File: src/rtl/mem_arbiter_if.sv
// mem_arbiter_if
// Purpose: groups the request, response and return-data signals that pass
//          between the two caches, the arbiter and memory.
// Signals:
//   dc_command/dc_addr/dc_data   dcache request (command, address, store data)
//   ic_command/ic_addr           icache request (loads only)
//   mem_response/mem_data/mem_tag memory accept tag, returned data, return tag
//   mem_command/mem_addr/mem_data_out  request forwarded to memory
//   dc_response/dc_tag           accept tag / return tag routed to dcache
//   ic_response/ic_tag           accept tag / return tag routed to icache
//   rsp_data                     returned data broadcast to both caches
//   outstanding                  number of tags awaiting return
//   tag_error                    sticky: data came back for an unowned tag
// Modports: slave = arbiter side, master = cache/memory (testbench) side.
interface mem_arbiter_if #(
    parameter int unsigned XLEN = 32
);
    logic [1:0]      dc_command;
    logic [XLEN-1:0] dc_addr;
    logic [63:0]     dc_data;
    logic [1:0]      ic_command;
    logic [XLEN-1:0] ic_addr;
    logic [3:0]      mem_response;
    logic [63:0]     mem_data;
    logic [3:0]      mem_tag;
    logic [1:0]      mem_command;
    logic [XLEN-1:0] mem_addr;
    logic [63:0]     mem_data_out;
    logic [3:0]      dc_response;
    logic [3:0]      dc_tag;
    logic [3:0]      ic_response;
    logic [3:0]      ic_tag;
    logic [63:0]     rsp_data;
    logic [3:0]      outstanding;
    logic            tag_error;

    modport slave (
        input  dc_command, dc_addr, dc_data, ic_command, ic_addr,
        input  mem_response, mem_data, mem_tag,
        output mem_command, mem_addr, mem_data_out,
        output dc_response, dc_tag, ic_response, ic_tag,
        output rsp_data, outstanding, tag_error
    );

    modport master (
        output dc_command, dc_addr, dc_data, ic_command, ic_addr,
        output mem_response, mem_data, mem_tag,
        input  mem_command, mem_addr, mem_data_out,
        input  dc_response, dc_tag, ic_response, ic_tag,
        input  rsp_data, outstanding, tag_error
    );
endinterface

File: src/rtl/mem_arbiter.sv
// mem_arbiter
// Purpose: shares one memory port between dcache and icache. dcache has
//          priority unless icache has been denied STARVE_LIMIT consecutive
//          cycles. Accepted loads are recorded in a 15-entry owner table so
//          returned data tags can be steered to the cache that issued them.
// Ports:
//   clock  rising-edge system clock
//   reset  synchronous, active-high reset
//   bus    mem_arbiter_if.slave: cache requests, memory request/response,
//          per-cache response/tag routing, outstanding count, tag_error
module mem_arbiter #(
    parameter int unsigned STARVE_LIMIT = 3,
    parameter int unsigned XLEN         = 32
) (
    input  logic         clock,
    input  logic         reset,
    mem_arbiter_if.slave bus
);

    typedef enum logic [1:0] {
        BUS_NONE  = 2'd0,
        BUS_LOAD  = 2'd1,
        BUS_STORE = 2'd2
    } bus_cmd_e;

    localparam logic [1:0] LP_LIMIT = 2'(STARVE_LIMIT);

    // Owner table; index 0 is never allocated since tag 0 means "none".
    logic [15:0] r_valid;
    logic [15:0] r_owner;          // 0 = dcache, 1 = icache
    logic [3:0]  r_outstanding;
    logic [1:0]  r_starve;
    logic        r_tag_error;

    logic            w_dc_req;
    logic            w_ic_req;
    logic            w_grant_dc;
    logic            w_grant_ic;
    logic            w_ic_accepted;
    logic            w_alloc;
    logic            w_ret_hit;
    logic            w_ret_owner;
    logic [1:0]      w_mem_command;
    logic [XLEN-1:0] w_mem_addr;
    logic [63:0]     w_mem_data_out;

    assign w_dc_req = (bus.dc_command != BUS_NONE);
    assign w_ic_req = (bus.ic_command != BUS_NONE);

    // icache wins over a dcache request only once it has been starved.
    assign w_grant_ic    = w_ic_req && (!w_dc_req || (r_starve == LP_LIMIT));
    assign w_grant_dc    = w_dc_req && !w_grant_ic;
    assign w_ic_accepted = w_grant_ic && (bus.mem_response != 4'd0);

    always_comb begin
        w_mem_command  = BUS_NONE;
        w_mem_addr     = '0;
        w_mem_data_out = '0;
        if (w_grant_dc) begin
            w_mem_command  = bus.dc_command;
            w_mem_addr     = bus.dc_addr;
            w_mem_data_out = bus.dc_data;
        end else if (w_grant_ic) begin
            w_mem_command  = bus.ic_command;
            w_mem_addr     = bus.ic_addr;
        end
    end

    assign bus.mem_command  = w_mem_command;
    assign bus.mem_addr     = w_mem_addr;
    assign bus.mem_data_out = w_mem_data_out;

    assign bus.dc_response = w_grant_dc ? bus.mem_response : 4'd0;
    assign bus.ic_response = w_grant_ic ? bus.mem_response : 4'd0;

    // Only accepted loads expect data back; stores allocate nothing.
    assign w_alloc = (w_mem_command == BUS_LOAD) && (bus.mem_response != 4'd0);

    assign w_ret_hit   = (bus.mem_tag != 4'd0) && r_valid[bus.mem_tag];
    assign w_ret_owner = r_owner[bus.mem_tag];

    assign bus.dc_tag   = (w_ret_hit && !w_ret_owner) ? bus.mem_tag : 4'd0;
    assign bus.ic_tag   = (w_ret_hit &&  w_ret_owner) ? bus.mem_tag : 4'd0;
    assign bus.rsp_data = bus.mem_data;

    assign bus.outstanding = r_outstanding;
    assign bus.tag_error   = r_tag_error;

    always_ff @(posedge clock) begin
        if (reset) begin
            r_valid       <= '0;
            r_owner       <= '0;
            r_outstanding <= '0;
            r_starve      <= '0;
            r_tag_error   <= 1'b0;
        end else begin
            // Free first, allocate second: when both hit the same tag the
            // later assignment wins and the entry stays valid for the new owner.
            if (w_ret_hit) begin
                r_valid[bus.mem_tag] <= 1'b0;
            end
            if (w_alloc) begin
                r_valid[bus.mem_response] <= 1'b1;
                r_owner[bus.mem_response] <= w_grant_ic;
            end

            case ({w_alloc, w_ret_hit})
                2'b10:   if (r_outstanding != 4'd15) r_outstanding <= r_outstanding + 4'd1;
                2'b01:   if (r_outstanding != 4'd0)  r_outstanding <= r_outstanding - 4'd1;
                default: r_outstanding <= r_outstanding;
            endcase

            if ((bus.mem_tag != 4'd0) && !w_ret_hit) begin
                r_tag_error <= 1'b1;
            end

            if (!w_ic_req || w_ic_accepted) begin
                r_starve <= '0;
            end else if (r_starve != LP_LIMIT) begin
                r_starve <= r_starve + 2'd1;
            end
        end
    end

endmodule

File: src/flat_wrapper.sv
// flat-port wrapper written by rule: the top's interface ports become plain ports
module mem_arbiter_flat 
#(
    parameter int unsigned STARVE_LIMIT = 3,
    parameter int unsigned XLEN         = 32
)
  (clock, reset, bus_dc_command, bus_dc_addr, bus_dc_data, bus_ic_command, bus_ic_addr, bus_mem_response, bus_mem_data, bus_mem_tag, bus_mem_command, bus_mem_addr, bus_mem_data_out, bus_dc_response, bus_dc_tag, bus_ic_response, bus_ic_tag, bus_rsp_data, bus_outstanding, bus_tag_error);
  mem_arbiter_if #(.XLEN(XLEN)) bus_i ();
  input  logic clock;
  input  logic reset;
  input wire logic [$bits(bus_i.dc_command)-1:0] bus_dc_command;
  input wire logic [$bits(bus_i.dc_addr)-1:0] bus_dc_addr;
  input wire logic [$bits(bus_i.dc_data)-1:0] bus_dc_data;
  input wire logic [$bits(bus_i.ic_command)-1:0] bus_ic_command;
  input wire logic [$bits(bus_i.ic_addr)-1:0] bus_ic_addr;
  input wire logic [$bits(bus_i.mem_response)-1:0] bus_mem_response;
  input wire logic [$bits(bus_i.mem_data)-1:0] bus_mem_data;
  input wire logic [$bits(bus_i.mem_tag)-1:0] bus_mem_tag;
  output wire logic [$bits(bus_i.mem_command)-1:0] bus_mem_command;
  output wire logic [$bits(bus_i.mem_addr)-1:0] bus_mem_addr;
  output wire logic [$bits(bus_i.mem_data_out)-1:0] bus_mem_data_out;
  output wire logic [$bits(bus_i.dc_response)-1:0] bus_dc_response;
  output wire logic [$bits(bus_i.dc_tag)-1:0] bus_dc_tag;
  output wire logic [$bits(bus_i.ic_response)-1:0] bus_ic_response;
  output wire logic [$bits(bus_i.ic_tag)-1:0] bus_ic_tag;
  output wire logic [$bits(bus_i.rsp_data)-1:0] bus_rsp_data;
  output wire logic [$bits(bus_i.outstanding)-1:0] bus_outstanding;
  output wire logic [$bits(bus_i.tag_error)-1:0] bus_tag_error;
  assign bus_i.dc_command = bus_dc_command;
  assign bus_i.dc_addr = bus_dc_addr;
  assign bus_i.dc_data = bus_dc_data;
  assign bus_i.ic_command = bus_ic_command;
  assign bus_i.ic_addr = bus_ic_addr;
  assign bus_i.mem_response = bus_mem_response;
  assign bus_i.mem_data = bus_mem_data;
  assign bus_i.mem_tag = bus_mem_tag;
  assign bus_mem_command = bus_i.mem_command;
  assign bus_mem_addr = bus_i.mem_addr;
  assign bus_mem_data_out = bus_i.mem_data_out;
  assign bus_dc_response = bus_i.dc_response;
  assign bus_dc_tag = bus_i.dc_tag;
  assign bus_ic_response = bus_i.ic_response;
  assign bus_ic_tag = bus_i.ic_tag;
  assign bus_rsp_data = bus_i.rsp_data;
  assign bus_outstanding = bus_i.outstanding;
  assign bus_tag_error = bus_i.tag_error;
  mem_arbiter #(.STARVE_LIMIT(STARVE_LIMIT), .XLEN(XLEN)) u_core (.clock(clock), .reset(reset), .bus(bus_i));
endmodule
File: config.mk
export PLATFORM = asap7
export DESIGN_NAME = mem_arbiter_flat
export DESIGN_NICKNAME = d
export VERILOG_FILES = /design/src/rtl/mem_arbiter_if.sv /design/src/rtl/mem_arbiter.sv /design/src/flat_wrapper.sv
export SDC_FILE = /design/constraint.sdc
export NUM_CORES = 1
export LEC_CHECK = 0
export ABC_AREA = 1
export BUFFER_PORTS_ARGS = -buffer_cell BUFx2_ASAP7_75t_R
export CORE_MARGIN = 1.5
export CORE_UTILIZATION = 40
export CORNER = BC
export CTS_CLUSTER_SIZE = 24
export DETAILED_ROUTE_END_ITERATION = 6
export GPL_ROUTABILITY_DRIVEN = 0
export PLACE_DENSITY_LB_ADDON = 0.2
export SLEW_MARGIN = 25
export SYNTH_ARGS = -nofsm -noshare
export SYNTH_HDL_FRONTEND = slang
export SYNTH_SLANG_ARGS = --single-unit
File: constraint.sdc
# times in ps, capacitances in fF
create_clock -name clock -period 305 [get_ports clock]
set_clock_uncertainty 20 [all_clocks]
set_input_delay 61 -clock clock [delete_from_list [all_inputs] [get_ports clock]]
set_output_delay 61 -clock clock [all_outputs]
set_load 2 [all_outputs]
After elaboration in Yosys (flattened, before gate mapping):

Cells that the tools add are included.

* register bits: 39
* bits in latches: 0
* memory bits (writable): 0
* ROM bits: 0
* input bits: 206
* output and inout bits: 183
* logic and storage cells: 72
* memories kept: 0

* add/subtract/negate cells: 3
* multiply operators: 0
* divide/modulo/power cells: 0
* $lt $le $gt $ge: 4
* equal/unequal tests: 8
* shift-type cells: 0
* muxes and demuxes: 24
* bitwise operators: 3
* reductions and logical operators: 25

Operators by type and width (number)
* 2-to-1 mux 32 bit: 2
* 2-to-1 mux 64 bit: 1
* 2-to-1 mux 16 bit: 3
* 2-to-1 mux 4 bit: 6
* AND 16 bit: 1
* bitwise mux 16 bit: 1
* inverter 16 bit: 1
* bitwise OR 16 bit: 1
* nonzero test 4 bit: 3
* logical AND 1 bit: 10
* less-than comparator 4 x 5 -> 1 bit, second input constant: 2
* binary-select mux 1 bit (select 4 bit): 2
* demux 1 bit (select 4 bit): 2
* greater-or-equal comparator 4 x 1 -> 1 bit, second input constant: 2
* case mux 4 bit (2 select lines): 1
* nonzero test 2 bit: 3
* logical NOT 1 bit: 5
* adder 4 x 1 -> 4 bit, second input constant: 1
* equality test 2 x 1 -> 1 bit, second input constant: 2
* equality test 2 bit, second input constant: 2
* 2-to-1 mux 1 bit: 4
* 2-to-1 mux 2 bit: 2
* != test 2 x 1 -> 1 bit, second input constant: 2
* != test 4 bit, second input constant: 1
* 6 further kinds: 7

Logic depth before layout (Yosys ltp):

Gate-level depths: netlist of run 1.

* depth in word-level cells: 12
* depth in mapped cells: 13

Worst setup path after synthesis of run 1:

No wires, ideal clock.

* path kind: input to output
* from: in bus_dc_command[0]
* to: out bus_mem_addr[29]
* arrival time: 200.7 ps
* path slack: 23.3 ps
* stages on the path: 6
* buffers on the path: 1
* cell sequence: OAI22x1 -> NAND2x2 -> INVx2 -> NOR2x1 -> BUFx2 -> AO32x1

* word-level cells in the longest chain between the ends: 7
* elaborated cells between the ends (all ways): 8
* classes of those cells: 2 x mux; 6 x reduce/logical

RTL lines
* start, declared: line flat_wrapper.sv:11 `input wire logic [$bits(bus_i.dc_command)-1:0] bus_dc_command;`
* nonzero test 2 bit *: line mem_arbiter.sv:47 `assign w_dc_req = (bus.dc_command != BUS_NONE);`
* logical NOT 1 bit: line mem_arbiter.sv:51 `assign w_grant_ic = w_ic_req && (!w_dc_req || (r_starve == LP_LIMIT));`
* logical OR 1 bit: line mem_arbiter.sv:51
* logical AND 1 bit: line mem_arbiter.sv:51
* logical NOT 1 bit: line mem_arbiter.sv:52 `assign w_grant_dc = w_dc_req && !w_grant_ic;`
* logical AND 1 bit: line mem_arbiter.sv:52
* 2-to-1 mux 32 bit *: line mem_arbiter.sv:59 `if (w_grant_dc) begin`
* end, declared: line flat_wrapper.sv:20 `output wire logic [$bits(bus_i.mem_addr)-1:0] bus_mem_addr;`

Every way passes the cells marked *; elsewhere a longest branch is shown, timed or not.

Final worst setup path of run 1:

* from: reg u_core.r_starve[0]
* to: out bus_mem_addr[0]

* word-level cells in the longest chain between the ends: 6
* elaborated cells between the ends (all ways): 7
* classes of those cells: 1 x eq/ne; 2 x mux; 4 x reduce/logical

RTL lines
* start, declared: line mem_arbiter.sv:32 `logic [1:0] r_starve;`
* start signal, assigned: line mem_arbiter.sv:120 `r_starve <= r_starve + 2'd1;`
* equality test 2 bit *: line mem_arbiter.sv:51
* logical OR 1 bit *: line mem_arbiter.sv:51
* logical AND 1 bit *: line mem_arbiter.sv:51
* logical NOT 1 bit: line mem_arbiter.sv:52
* logical AND 1 bit: line mem_arbiter.sv:52
* 2-to-1 mux 32 bit *: line mem_arbiter.sv:59

Marks and branches as above.

==> results of run 1 <==
## path summary, 6_finish.rpt
check	to	slack (ps)	cells past startpoint
hold reg to reg	u_core.r_owner[14]	16	1
setup / recovery	bus_mem_addr[0]	4	6
setup reg to reg	u_core.bus.outstanding[2]	42	13
hold / removal	u_core.r_owner[14]	16	1
## registers in the layout (all words and copies together) (netlist names)
register	count
u_core.bus.outstanding	4
u_core.r_starve	2
u_core.r_valid	15
u_core.r_owner	15
u_core.bus.tag_error	1
## stage by stage
step	utilization (%)	hold slack, ps	TNS (ps)	cells	setup WS [ps]
finish	56.8	16.3	0	779	4.48
CTS	56.2	16.7	0	775	1.07
floorplan	-	15.2	0	481	23.3
global route	56.8	17.7	-16.0	779	-3.53
detailed placement	55.0	16.5	-21.2	765	-4.99
global placement	55.0	16.2	-9.28	765	-2.41
## placed cells by master, fill, tap and decap left out, types with 2 or more instances in the layout
| cell | instances |
|---|---|
| BUFx4 | 5 |
| INVx1 | 38 |
| AOI22x1 | 2 |
| DFFHQNx1 | 35 |
| NAND3x1 | 3 |
| INVx2 | 10 |
| AOI21x1 | 42 |
| NOR2x2 | 11 |
| OA211x2 | 2 |
| INVx3 | 2 |
| OA21x2 | 18 |
| DFFHQNx2 | 2 |
| AO221x1 | 2 |
| NAND2x1 | 31 |
| NOR2x1 | 32 |
| OAI21x1 | 15 |
| OR4x1 | 2 |
| AO21x1 | 15 |
| BUFx3 | 31 |
| AND2x4 | 2 |
| BUFx2 | 257 |
| AND2x2 | 73 |
| AO32x1 | 32 |
| NAND2x2 | 8 |
| BUFx6f | 6 |
| AND3x1 | 10 |
## cell type report
| class | count | area [µm²] |
|---|---|---|
| clock buffer | 7 | 1.06 |
| tap | 82 | 2.39 |
| timing repair buffer | 296 | 22.8 |
| inverter | 50 | 2.41 |
| fill | 679 | 54.3 |
| clock inverter | 1 | 0.0729 |
| multi-input combinational | 306 | 31.7 |
| sequential | 37 | 10.8 |
## kinds of logic after synthesis
group	Yosys count	share of synthesized area [%]
AND/OR/NAND/NOR	175	32.4
buffers and inverters	138	17.9
AO/OA/AOI/OAI	129	28.1
flip-flops	37	20.9
XOR/XNOR	1	0.311
adder cells (fa/ha/maj)	1	0.395
## power breakdown
group | total, mW | switching (mW) | internal (mW)
Clock | 0.161 | 0.0687 | 0.0924
Sequential | 0.192 | 0.00332 | 0.189
Combinational | 0.273 | 0.136 | 0.137
## worst register-to-register path, stage by stage, from the launching register on
cell	delay (ps)
DFFHQNx2	47
OAI22x1	17
BUFx3	17
BUFx3	13
NAND2x1	12
AOI21x1	15
NAND2x2	15
OAI21x1	14
INVx2	10
FAx1	15
XOR2x2	32
NAND2x2	8
AND2x4	16
NOR2x2	6
## routing by layer
metal | global-route usage, % | vias to the layer above
M1 | - | 1956
M2 | 18.6 | 2416
M3 | 19.8 | 481
M4 | 12.2 | 275
M5 | 14.7 | 22
M6 | 0.830 | 10
M7 | 0.635 | -
## timing repair
action | 4_1_cts | 5_1_grt
endpoints found under the setup margin | 75 | 55
gates resized for setup | 8 | 10
pin swaps | 2 | 6
cloned | 0 | 0
hold buffers | 0 | 0
setup buffers | 2 | 4
==> metrics.md, run 1 <==
| Metric | Value |
|---|---|
| Outcome | finished, final reports clean |
| Fin nets | 903 |
| N_diodes | 0 |
| Pwr dens | between 8000 and 9000 nW/µm² |
| Design Area, Final | 71.3 µm² |
| CTS H-tree depth | 2 |
| Rel. slew slack | 70.8% |
| Post-Syn Instances | around 480 |
| IO Pins | a little under 400 |
| Worst Path Arrival | around 220 ps |
| Worst VDD drop | around 2.8 mV |
| Worst setup EP type | output pin |
| Latest clock arrival within the worst-skew pair | approximately 42 ps |
| Synth top cells by count | BUFx2, AND2x2, AOI21x1 |
| Die Wd | 14.4 µm |
| DRT Pass-1 Iters | 4 |
| Crit Path Category | reg2out |
| Post-synth top area share | a little over a fifth |
| Final hold violation count | 0 |
| CP top delay family | buffers and inverters |
| Final setup fails | 0 |
| First-pass GRT wire length | roughly 3200 µm |
| Leak | 46.1 nW |
| Slowest cell on the critical path | DFFHQNx2 |
| Top Layer Used | M7 |
| Count leader, synth | BUFx2 |
| Seq cells post-synth | 37 |
| TritonCTS clock tree | built |
| Slew Viols, Final | 0 |
| Register area share after synthesis | between 20% and 30% |
| Critical Path Source Type | flip-flop |
| Die height | approximately 14 µm |
| WL per Instance | around 2.9 µm |
| Syn_nets | 688 |
| Clock Tree Buf Depth | 2 |
| Full die area | 206 µm² |
| Hold crit path type | reg2reg |
| Synth-to-layout area growth | 38.1% |
| Syn Area/Cell | 0.107 µm² |
| Worst Hold Launch | u_core.r_owner[14] |
| Minimum clock period | between 300 and 400 ps |
| Area leader, netlist | DFFHQNx1 |
| Number of buffers added on ports | 260 |
| Clock sink count | 37 |
| M2 wire length | about 580 µm |
| # Max-Cap Violations | 0 |
| Crit share post-route | between 90% and 100% |
| Synth unique cells | 32 |
| Placed cell area | 69.1 µm² |
| Most frequent cell on the critical path | BUFx3 |
| F_max | between 3000 and 4000 MHz |
| Vias per cell | approximately 6.6 |
| Std-Cell Rows | 41 |
| Layout cell share with drive strength beyond 1 | between 60% and 70% |
| Synthesized area | 51.6 µm² |
| Ys flop type | DFFHQNx1 |
| Unrepaired setup endpoints after global routing | true |
| DR WL M4 | between 400 and 500 µm |
| Pwr Total | roughly 0.63 mW |
| ANT nets after route | 0 |
| Root Driver | BUFx4 |
| DP HPWL | roughly 2100 µm |
| Syn. warnings | 1 |
| Largest net degree at the start of global routing | 40 |
| FFs w/ async S/R, synth | 0% |
| CP Data Required Time | roughly 220 ps |
| GRT Overall Usage | between 10% and 20% |
| GRT Residual Overflow | 0 |
| CP peak stage delay | ~47 ps |
| Crit path cell chain | OAI22x1 -> BUFx3 -> BUFx3 -> BUFx3 -> AO32x1 -> BUFx2 |
| Critical path fanouts, max | 33 |
| Drc violations | 0 |
| Worst R2R Start | u_core.r_starve[0] |
| Initial drt markers | approximately 100 |
| Vias | between 5k and 6k |
| CP startpoint | u_core.r_starve[0] |
| TritonCTS Buffers | 5 |
| DR WL M3 | roughly 800 µm |
| Initial Utilization | around two fifths |
| Clock edge transition at the registers on the reported setup and hold paths | around 18 ps |
| Synth area leaders | DFFHQNx1, AND2x2, BUFx2 |
| DRT Wirelength | 2280 µm |
| Worst slew pin tran | roughly 93 ps |
| Number of global-route vias before repair | 5072 |
| Crit path buf inv count | 4 |
| CORE AREA | 126 µm² |
(Power assumes the default switching activity.)
==> run 2: changes to the inputs <==
--- a/config.mk
+++ b/config.mk
@@ -7,10 +7,10 @@
 export LEC_CHECK = 0
 export ABC_AREA = 1
-export BUFFER_PORTS_ARGS = -buffer_cell BUFx2_ASAP7_75t_R
 export CORE_MARGIN = 1.5
-export CORE_UTILIZATION = 40
+export CORE_UTILIZATION = 45
 export CORNER = BC
 export CTS_CLUSTER_SIZE = 24
 export DETAILED_ROUTE_END_ITERATION = 6
+export DONT_BUFFER_PORTS = 1
 export GPL_ROUTABILITY_DRIVEN = 0
 export PLACE_DENSITY_LB_ADDON = 0.2
--- a/constraint.sdc
+++ b/constraint.sdc
@@ -4,3 +4,3 @@
 set_input_delay 61 -clock clock [delete_from_list [all_inputs] [get_ports clock]]
 set_output_delay 61 -clock clock [all_outputs]
-set_load 2 [all_outputs]
+set_load 1 [all_outputs]
==> run 2 against run 1 <==
Compared with the run above:
- sequential cell count unchanged
- routed wire length down 6.9%
- register-to-register slack worse by 2 ps
- non-clock buffer count down 284
- combinational power down 48%
- fmax up 0.50%
- critical path type unchanged
- largest power group is now sequential cells
==> metrics.md, run 2 (synthesis results as in run 1) <==
| Metric | Value |
|---|---|
| Outcome | finished, final reports clean |
| Clock Tree Buf Depth | 2 |
| Full die area | 188 µm² |
| Latest clock arrival within the worst-skew pair | 42 ps |
| DP HPWL | ~1900 µm |
| DRT Wirelength | 2130 µm |
| DRT Pass-1 Iters | 7 |
| GRT Overall Usage | between 10% and 20% |
| Most common cell after layout, fill and taps aside | AND2x2 |
| Std-Cell Rows | 39 |
| Worst setup EP type | output pin |
| Setup_tns | 0 ps |
| Pwr Total | between 0.4 and 0.5 mW |
| Layout cell share with drive strength beyond 1 | around a third |
| Critical Path Source Type | flip-flop |
| Worst slew pin tran | approximately 75 ps |
| Leak | 31.5 nW |
| Slew Viols, Final | 0 |
| Unrepaired setup endpoints after global routing | false |
| Initial Utilization | a little under half |
| Fin nets | 619 |
| # Max-Cap Violations | 0 |
| Clock sink count | 37 |
| TritonCTS clock tree | built |
| CTS H-tree depth | 2 |
| TritonCTS Buffers | 5 |
| Hold crit path type | in2reg |
| Pre-CTS setup slack | around 18 ps |
| CORE AREA | 113 µm² |
| Non-filler cells, final | roughly 490 |
| Vias per cell | 8.06 |
| Rel. slew slack | about 77% |
| Worst VDD drop | ~2.9 mV |
| IO Pins | 389 |
| Synth-to-layout area growth | -4.83% |
| Final hold violation count | 0 |
| Die Wd | between 10 and 15 µm |
| Initial drt markers | between 80 and 90 |
| Pwr dens | a little over 9000 nW/µm² |
| Crit Path Category | reg2out |
| First-pass GRT wire length | ~2900 µm |
| Placed Cells | between 400 and 500 |
| Sequential Area | between 10 and 15 µm² |
| Largest net degree at the start of global routing | 48 |
| Fill count | roughly 640 |
| Flop2flop setup slack | 40 ps |
| CP Data Required Time | between 200 and 250 ps |
| Clock edge transition at the registers on the reported setup and hold paths | approximately 18 ps |
| Number of buffers added on ports | 0 |
| F_max | 3340 MHz |
| Minimum clock period | around 300 ps |
| Drc violations | 0 |
| Most frequent cells in the layout | AND2x2, AOI21x1, INVx1, DFFHQNx1, NAND2x1 |
| Die height | approximately 14 µm |
| Core Util, Final | between 40% and 50% |
| Critical path fanouts, max | 47 |
| ANT nets after route | 0 |
| Root Driver | BUFx4 |
| WL per Instance | approximately 4.3 µm |
| Vias | around 4.0k |
| Final setup fails | 0 |
| Area of the multi-input gates | between 30 and 40 µm² |
| PnR worst setup slack | about 6.0 ps |
| Worst Path Arrival | around 220 ps |
| Number of global-route vias before repair | approximately 3.8k |
| Crit share post-route | a little over nine tenths |
| N_diodes | 0 |
| GRT Residual Overflow | 0 |
## run 2: changes by cell type in the layout (fill, tap and decap cells not counted), moves of 2 or more
cell,previous run,this run
NAND2x2,8,6
BUFx6f,6,1
INVx2,10,8
INVx1,38,40
NAND2x1,31,33
BUFx3,31,9
BUFx2,257,2
## run 2: path summary, 6_finish.rpt
check,start,endpoint,cells past startpoint
worst max register to register,u_core.r_starve[1],u_core.bus.outstanding[2],13
worst max-delay path,u_core.r_starve[1],bus_mem_addr[28],6
worst min-delay path,reset,u_core.r_owner[11],2
worst min register to register,u_core.r_owner[14],u_core.r_owner[14],1
## run 2: worst max-delay path, stage by stage, from the launching register on
cell and delay (ps):
DFFHQNx2 46, OAI22x1 19, NAND2x2 17, INVx2 12
NOR2x2 17, BUFx12f 21, AO32x1 34
## run 2: final cells by class
| type | instances | area share (%) |
|---|---|---|
| Inverter | 50 | 4.84 |
| Multi-Input combinational cell | 306 | 64.4 |
| Clock inverter | 1 | 0.148 |
| Tap cell | 78 | 4.63 |
| Timing Repair Buffer | 12 | 2.58 |
| Sequential cell | 37 | 22.0 |
| Clock buffer | 7 | 1.42 |
## run 2: layer usage
layer | GRT usage [%] | up-vias | wire length [µm]
M7 | 0.574 | - | 10
M6 | 0.811 | 2 | 13
M5 | 17.0 | 18 | 488
M4 | 11.1 | 251 | 377
M3 | 20.8 | 413 | 751
M2 | 16.5 | 1887 | 483
M1 | - | 1388 | -
## run 2: report_power, final
group | total, mW | switching (mW) | internal [mW]
combinational | 0.141 | 0.0819 | 0.0591
clock | 0.118 | 0.0646 | 0.0531
sequential | 0.192 | 0.00317 | 0.189
## run 2: metrics by stage
stage	area (µm²)	hold slack, ps
after floorplan	51.6	15.2
after global placement	47.6	16.2
after detailed placement	47.6	16.5
after CTS	48.9	3.56
after global routing	49.1	2.86
final	49.1	3.48
## run 2: timing repair
item | in CTS | in global routing
setup buffers | 3 | 2
pin swaps | 1 | 0
gates resized for setup | 5 | 1
cloned | 0 | 0
hold buffers | 1 | 0
endpoints found under the setup margin | 88 | 23
hold endpoints to repair | 15 | 0
==> run 3: changes to the inputs <==
CTS_BUF_LIST = BUFx4_ASAP7_75t_R   (was default)
==> run 3 against run 2 <==
Compared with the run above:
- clock power is essentially flat
- non-clock buffer count is the same
- critical path type unchanged
- sequential power is essentially flat
- critical endpoint unchanged
- sequential share of layout area is essentially flat
- register-to-register slack is essentially flat
- final area is essentially flat
- sequential cell count is the same
- worst setup slack lost 0.70 ps
- first-iteration DRC count grew 9.5%
==> metrics.md, run 3 (synthesis results as in run 1) <==
| Metric | Value |
|---|---|
| Vias per cell | a little over 8 |
| Worst slew pin tran | 74.3 ps |
| Slew Viols, Final | 0 |
| Final hold violation count | 0 |
| Drc violations | 0 |
| CP peak stage delay | approximately 46 ps |
| Slowest cell on the critical path | DFFHQNx2 |
| GRT Residual Overflow | 0 |
| IO Pins | about 390 |
| First-pass GRT wire length | between 2000 and 3000 µm |
| Worst Path Arrival | 219 ps |
| Most common cell after layout, fill and taps aside | AND2x2 |
| Fin nets | 619 |
| TritonCTS clock tree | built |
| Crit path cell chain | OAI22x1 -> NAND2x2 -> INVx2 -> NOR2x2 -> BUFx12f -> AO32x1 |
| Worst R2R Start | u_core.r_starve[1] |
| DRT Wirelength | 2130 µm |
| Final setup fails | 0 |
| Vias | around 4k |
| Clock sink count | 37 |
| Hold crit path type | in2reg |
| TritonCTS Buffers | 5 |
| R2R cell count | 13 |
| Worst setup EP type | output pin |
| Crit path buf inv count | 2 |
| Synth-to-layout area growth | -4.89% |
| Minimum clock period | about 300 ps |
| CORE AREA | between 100 and 150 µm² |
| Crit Path Category | reg2out |
| # Max-Cap Violations | 0 |
| DRT Pass-1 Iters | 6 |
| F_max | ~3300 MHz |
| Std-Cell Rows | 39 |
| CP Data Required Time | ~220 ps |
| WL per Instance | approximately 4.3 µm |
| N_diodes | 0 |
| M4 Track Usage GR | about 11% |
| Critical path fanouts, max | 47 |
| DP HPWL | approximately 1900 µm |
| Leak | roughly 31 nW |
| Full die area | approximately 190 µm² |
| Core Util, Final | 43.6% |
| Hold Path Cell Cnt | 2 |
| Number of global-route vias before repair | 3756 |
| Initial drt markers | 92 |
| Rel. slew slack | 76.8% |
| Clock edge transition at the registers on the reported setup and hold paths | between 15 and 20 ps |
| Number of buffers added on ports | 0 |
| Pwr Total | around 0.45 mW |
| Worst Hold Launch | reset |
| Most frequent cells in the layout | AND2x2, AOI21x1, INVx1, DFFHQNx1, NAND2x1 |
| Die Wd | between 10 and 15 µm |
| Worst Hold Path EP | u_core.r_owner[11] |
| Clock Tree Buf Depth | 2 |
| Layout cell share with drive strength beyond 1 | a little over a third |
| Outcome | finished, final reports clean |
| CP top delay family | compound AO/OA/AOI/OAI gates |
| Worst VDD drop | 2.89 mV |
| Critical Path Source Type | flip-flop |
| Initial Utilization | approximately 46% |
| CTS H-tree depth | 2 |
| Crit Reg-Reg Endpoint | u_core.bus.outstanding[2] |
| Largest net degree at the start of global routing | 48 |
| Setup_tns | 0 ps |
| Unrepaired setup endpoints after global routing | false |
| Latest clock arrival within the worst-skew pair | about 42 ps |
| M3 GRT Util | roughly a fifth |
| Flop2flop setup slack | 41 ps |
| GRT Overall Usage | roughly an eighth |
| Root Driver | BUFx4 |
| Die height | 13.7 µm |
| M2 Track Usage GR | 16.6% |
| Crit share post-route | 98.3% |
| Top Usage Layer GRT | M3 |
| Pwr dens | 9120 nW/µm² |
| ANT nets after route | 0 |
[run 3: cell types whose count changed in the layout (fill, tap and decap cells not counted), sizes merged]
| cell | change |
|---|---|
| INV | +1 |
| BUF | -1 |
[run 3: layer usage]
metal	share of wire, %	vias to the layer above	wire [µm]
M7	0.47	-	10
M6	0.61	2	13
M5	23	18	488
M4	18	255	373
M3	35	412	749
M2	23	1918	492
M1	-	1388	-
[run 3: power breakdown]
part / internal, mW / switching, mW
sequential: 0.189 / 0.00317
clock: 0.0498 / 0.0647
combinational: 0.0591 / 0.0821
total: 0.298 / 0.150
[run 3: layout make-up]
cell class | instances | area, µm²
fillers | 639 | 63.5
flip-flops and latches | 37 | 10.8
clock buffers | 6 | 0.612
multi-input cells | 306 | 31.6
clock inverters | 2 | 0.131
repair buffers | 12 | 1.27
inverters | 50 | 2.38
well taps | 78 | 2.27
[run 3: how the worst max path moves through the flow]
stage                            start               end  slack (ps)  cells after the start
floorplan            bus_dc_command[0]  bus_mem_addr[29]          26                      6
global placement        bus_mem_tag[0]     bus_ic_tag[0]          21                      8
detailed placement      bus_mem_tag[0]     bus_ic_tag[1]          18                      8
CTS                 u_core.r_starve[1]  bus_mem_addr[14]           4                      6
global route        u_core.r_starve[1]  bus_mem_addr[14]           3                      6
finish              u_core.r_starve[1]  bus_mem_addr[28]           5                      6
[run 3: repair_timing]
action                                  CTS  global route
setup buffers                             3             2
pin swaps                                 1             0
gates cloned                              0             0
hold buffers                              1             0
resized for setup                         5             1
endpoints found under the setup margin   88            23
endpoints found under the hold margin    15             0
[run 3: per-stage QoR]
step	std cells	setup slack (ps)	hold WS [ps]	area [µm²]
2_1_floorplan	481	26.4	15.2	51.6
3_3_place_gp	477	20.9	16.2	47.6
3_5_place_dp	477	17.8	16.5	47.6
4_1_cts	489	3.83	3.40	48.9
5_1_grt	491	3.22	2.58	49.1
6_report	491	5.28	3.58	49.1
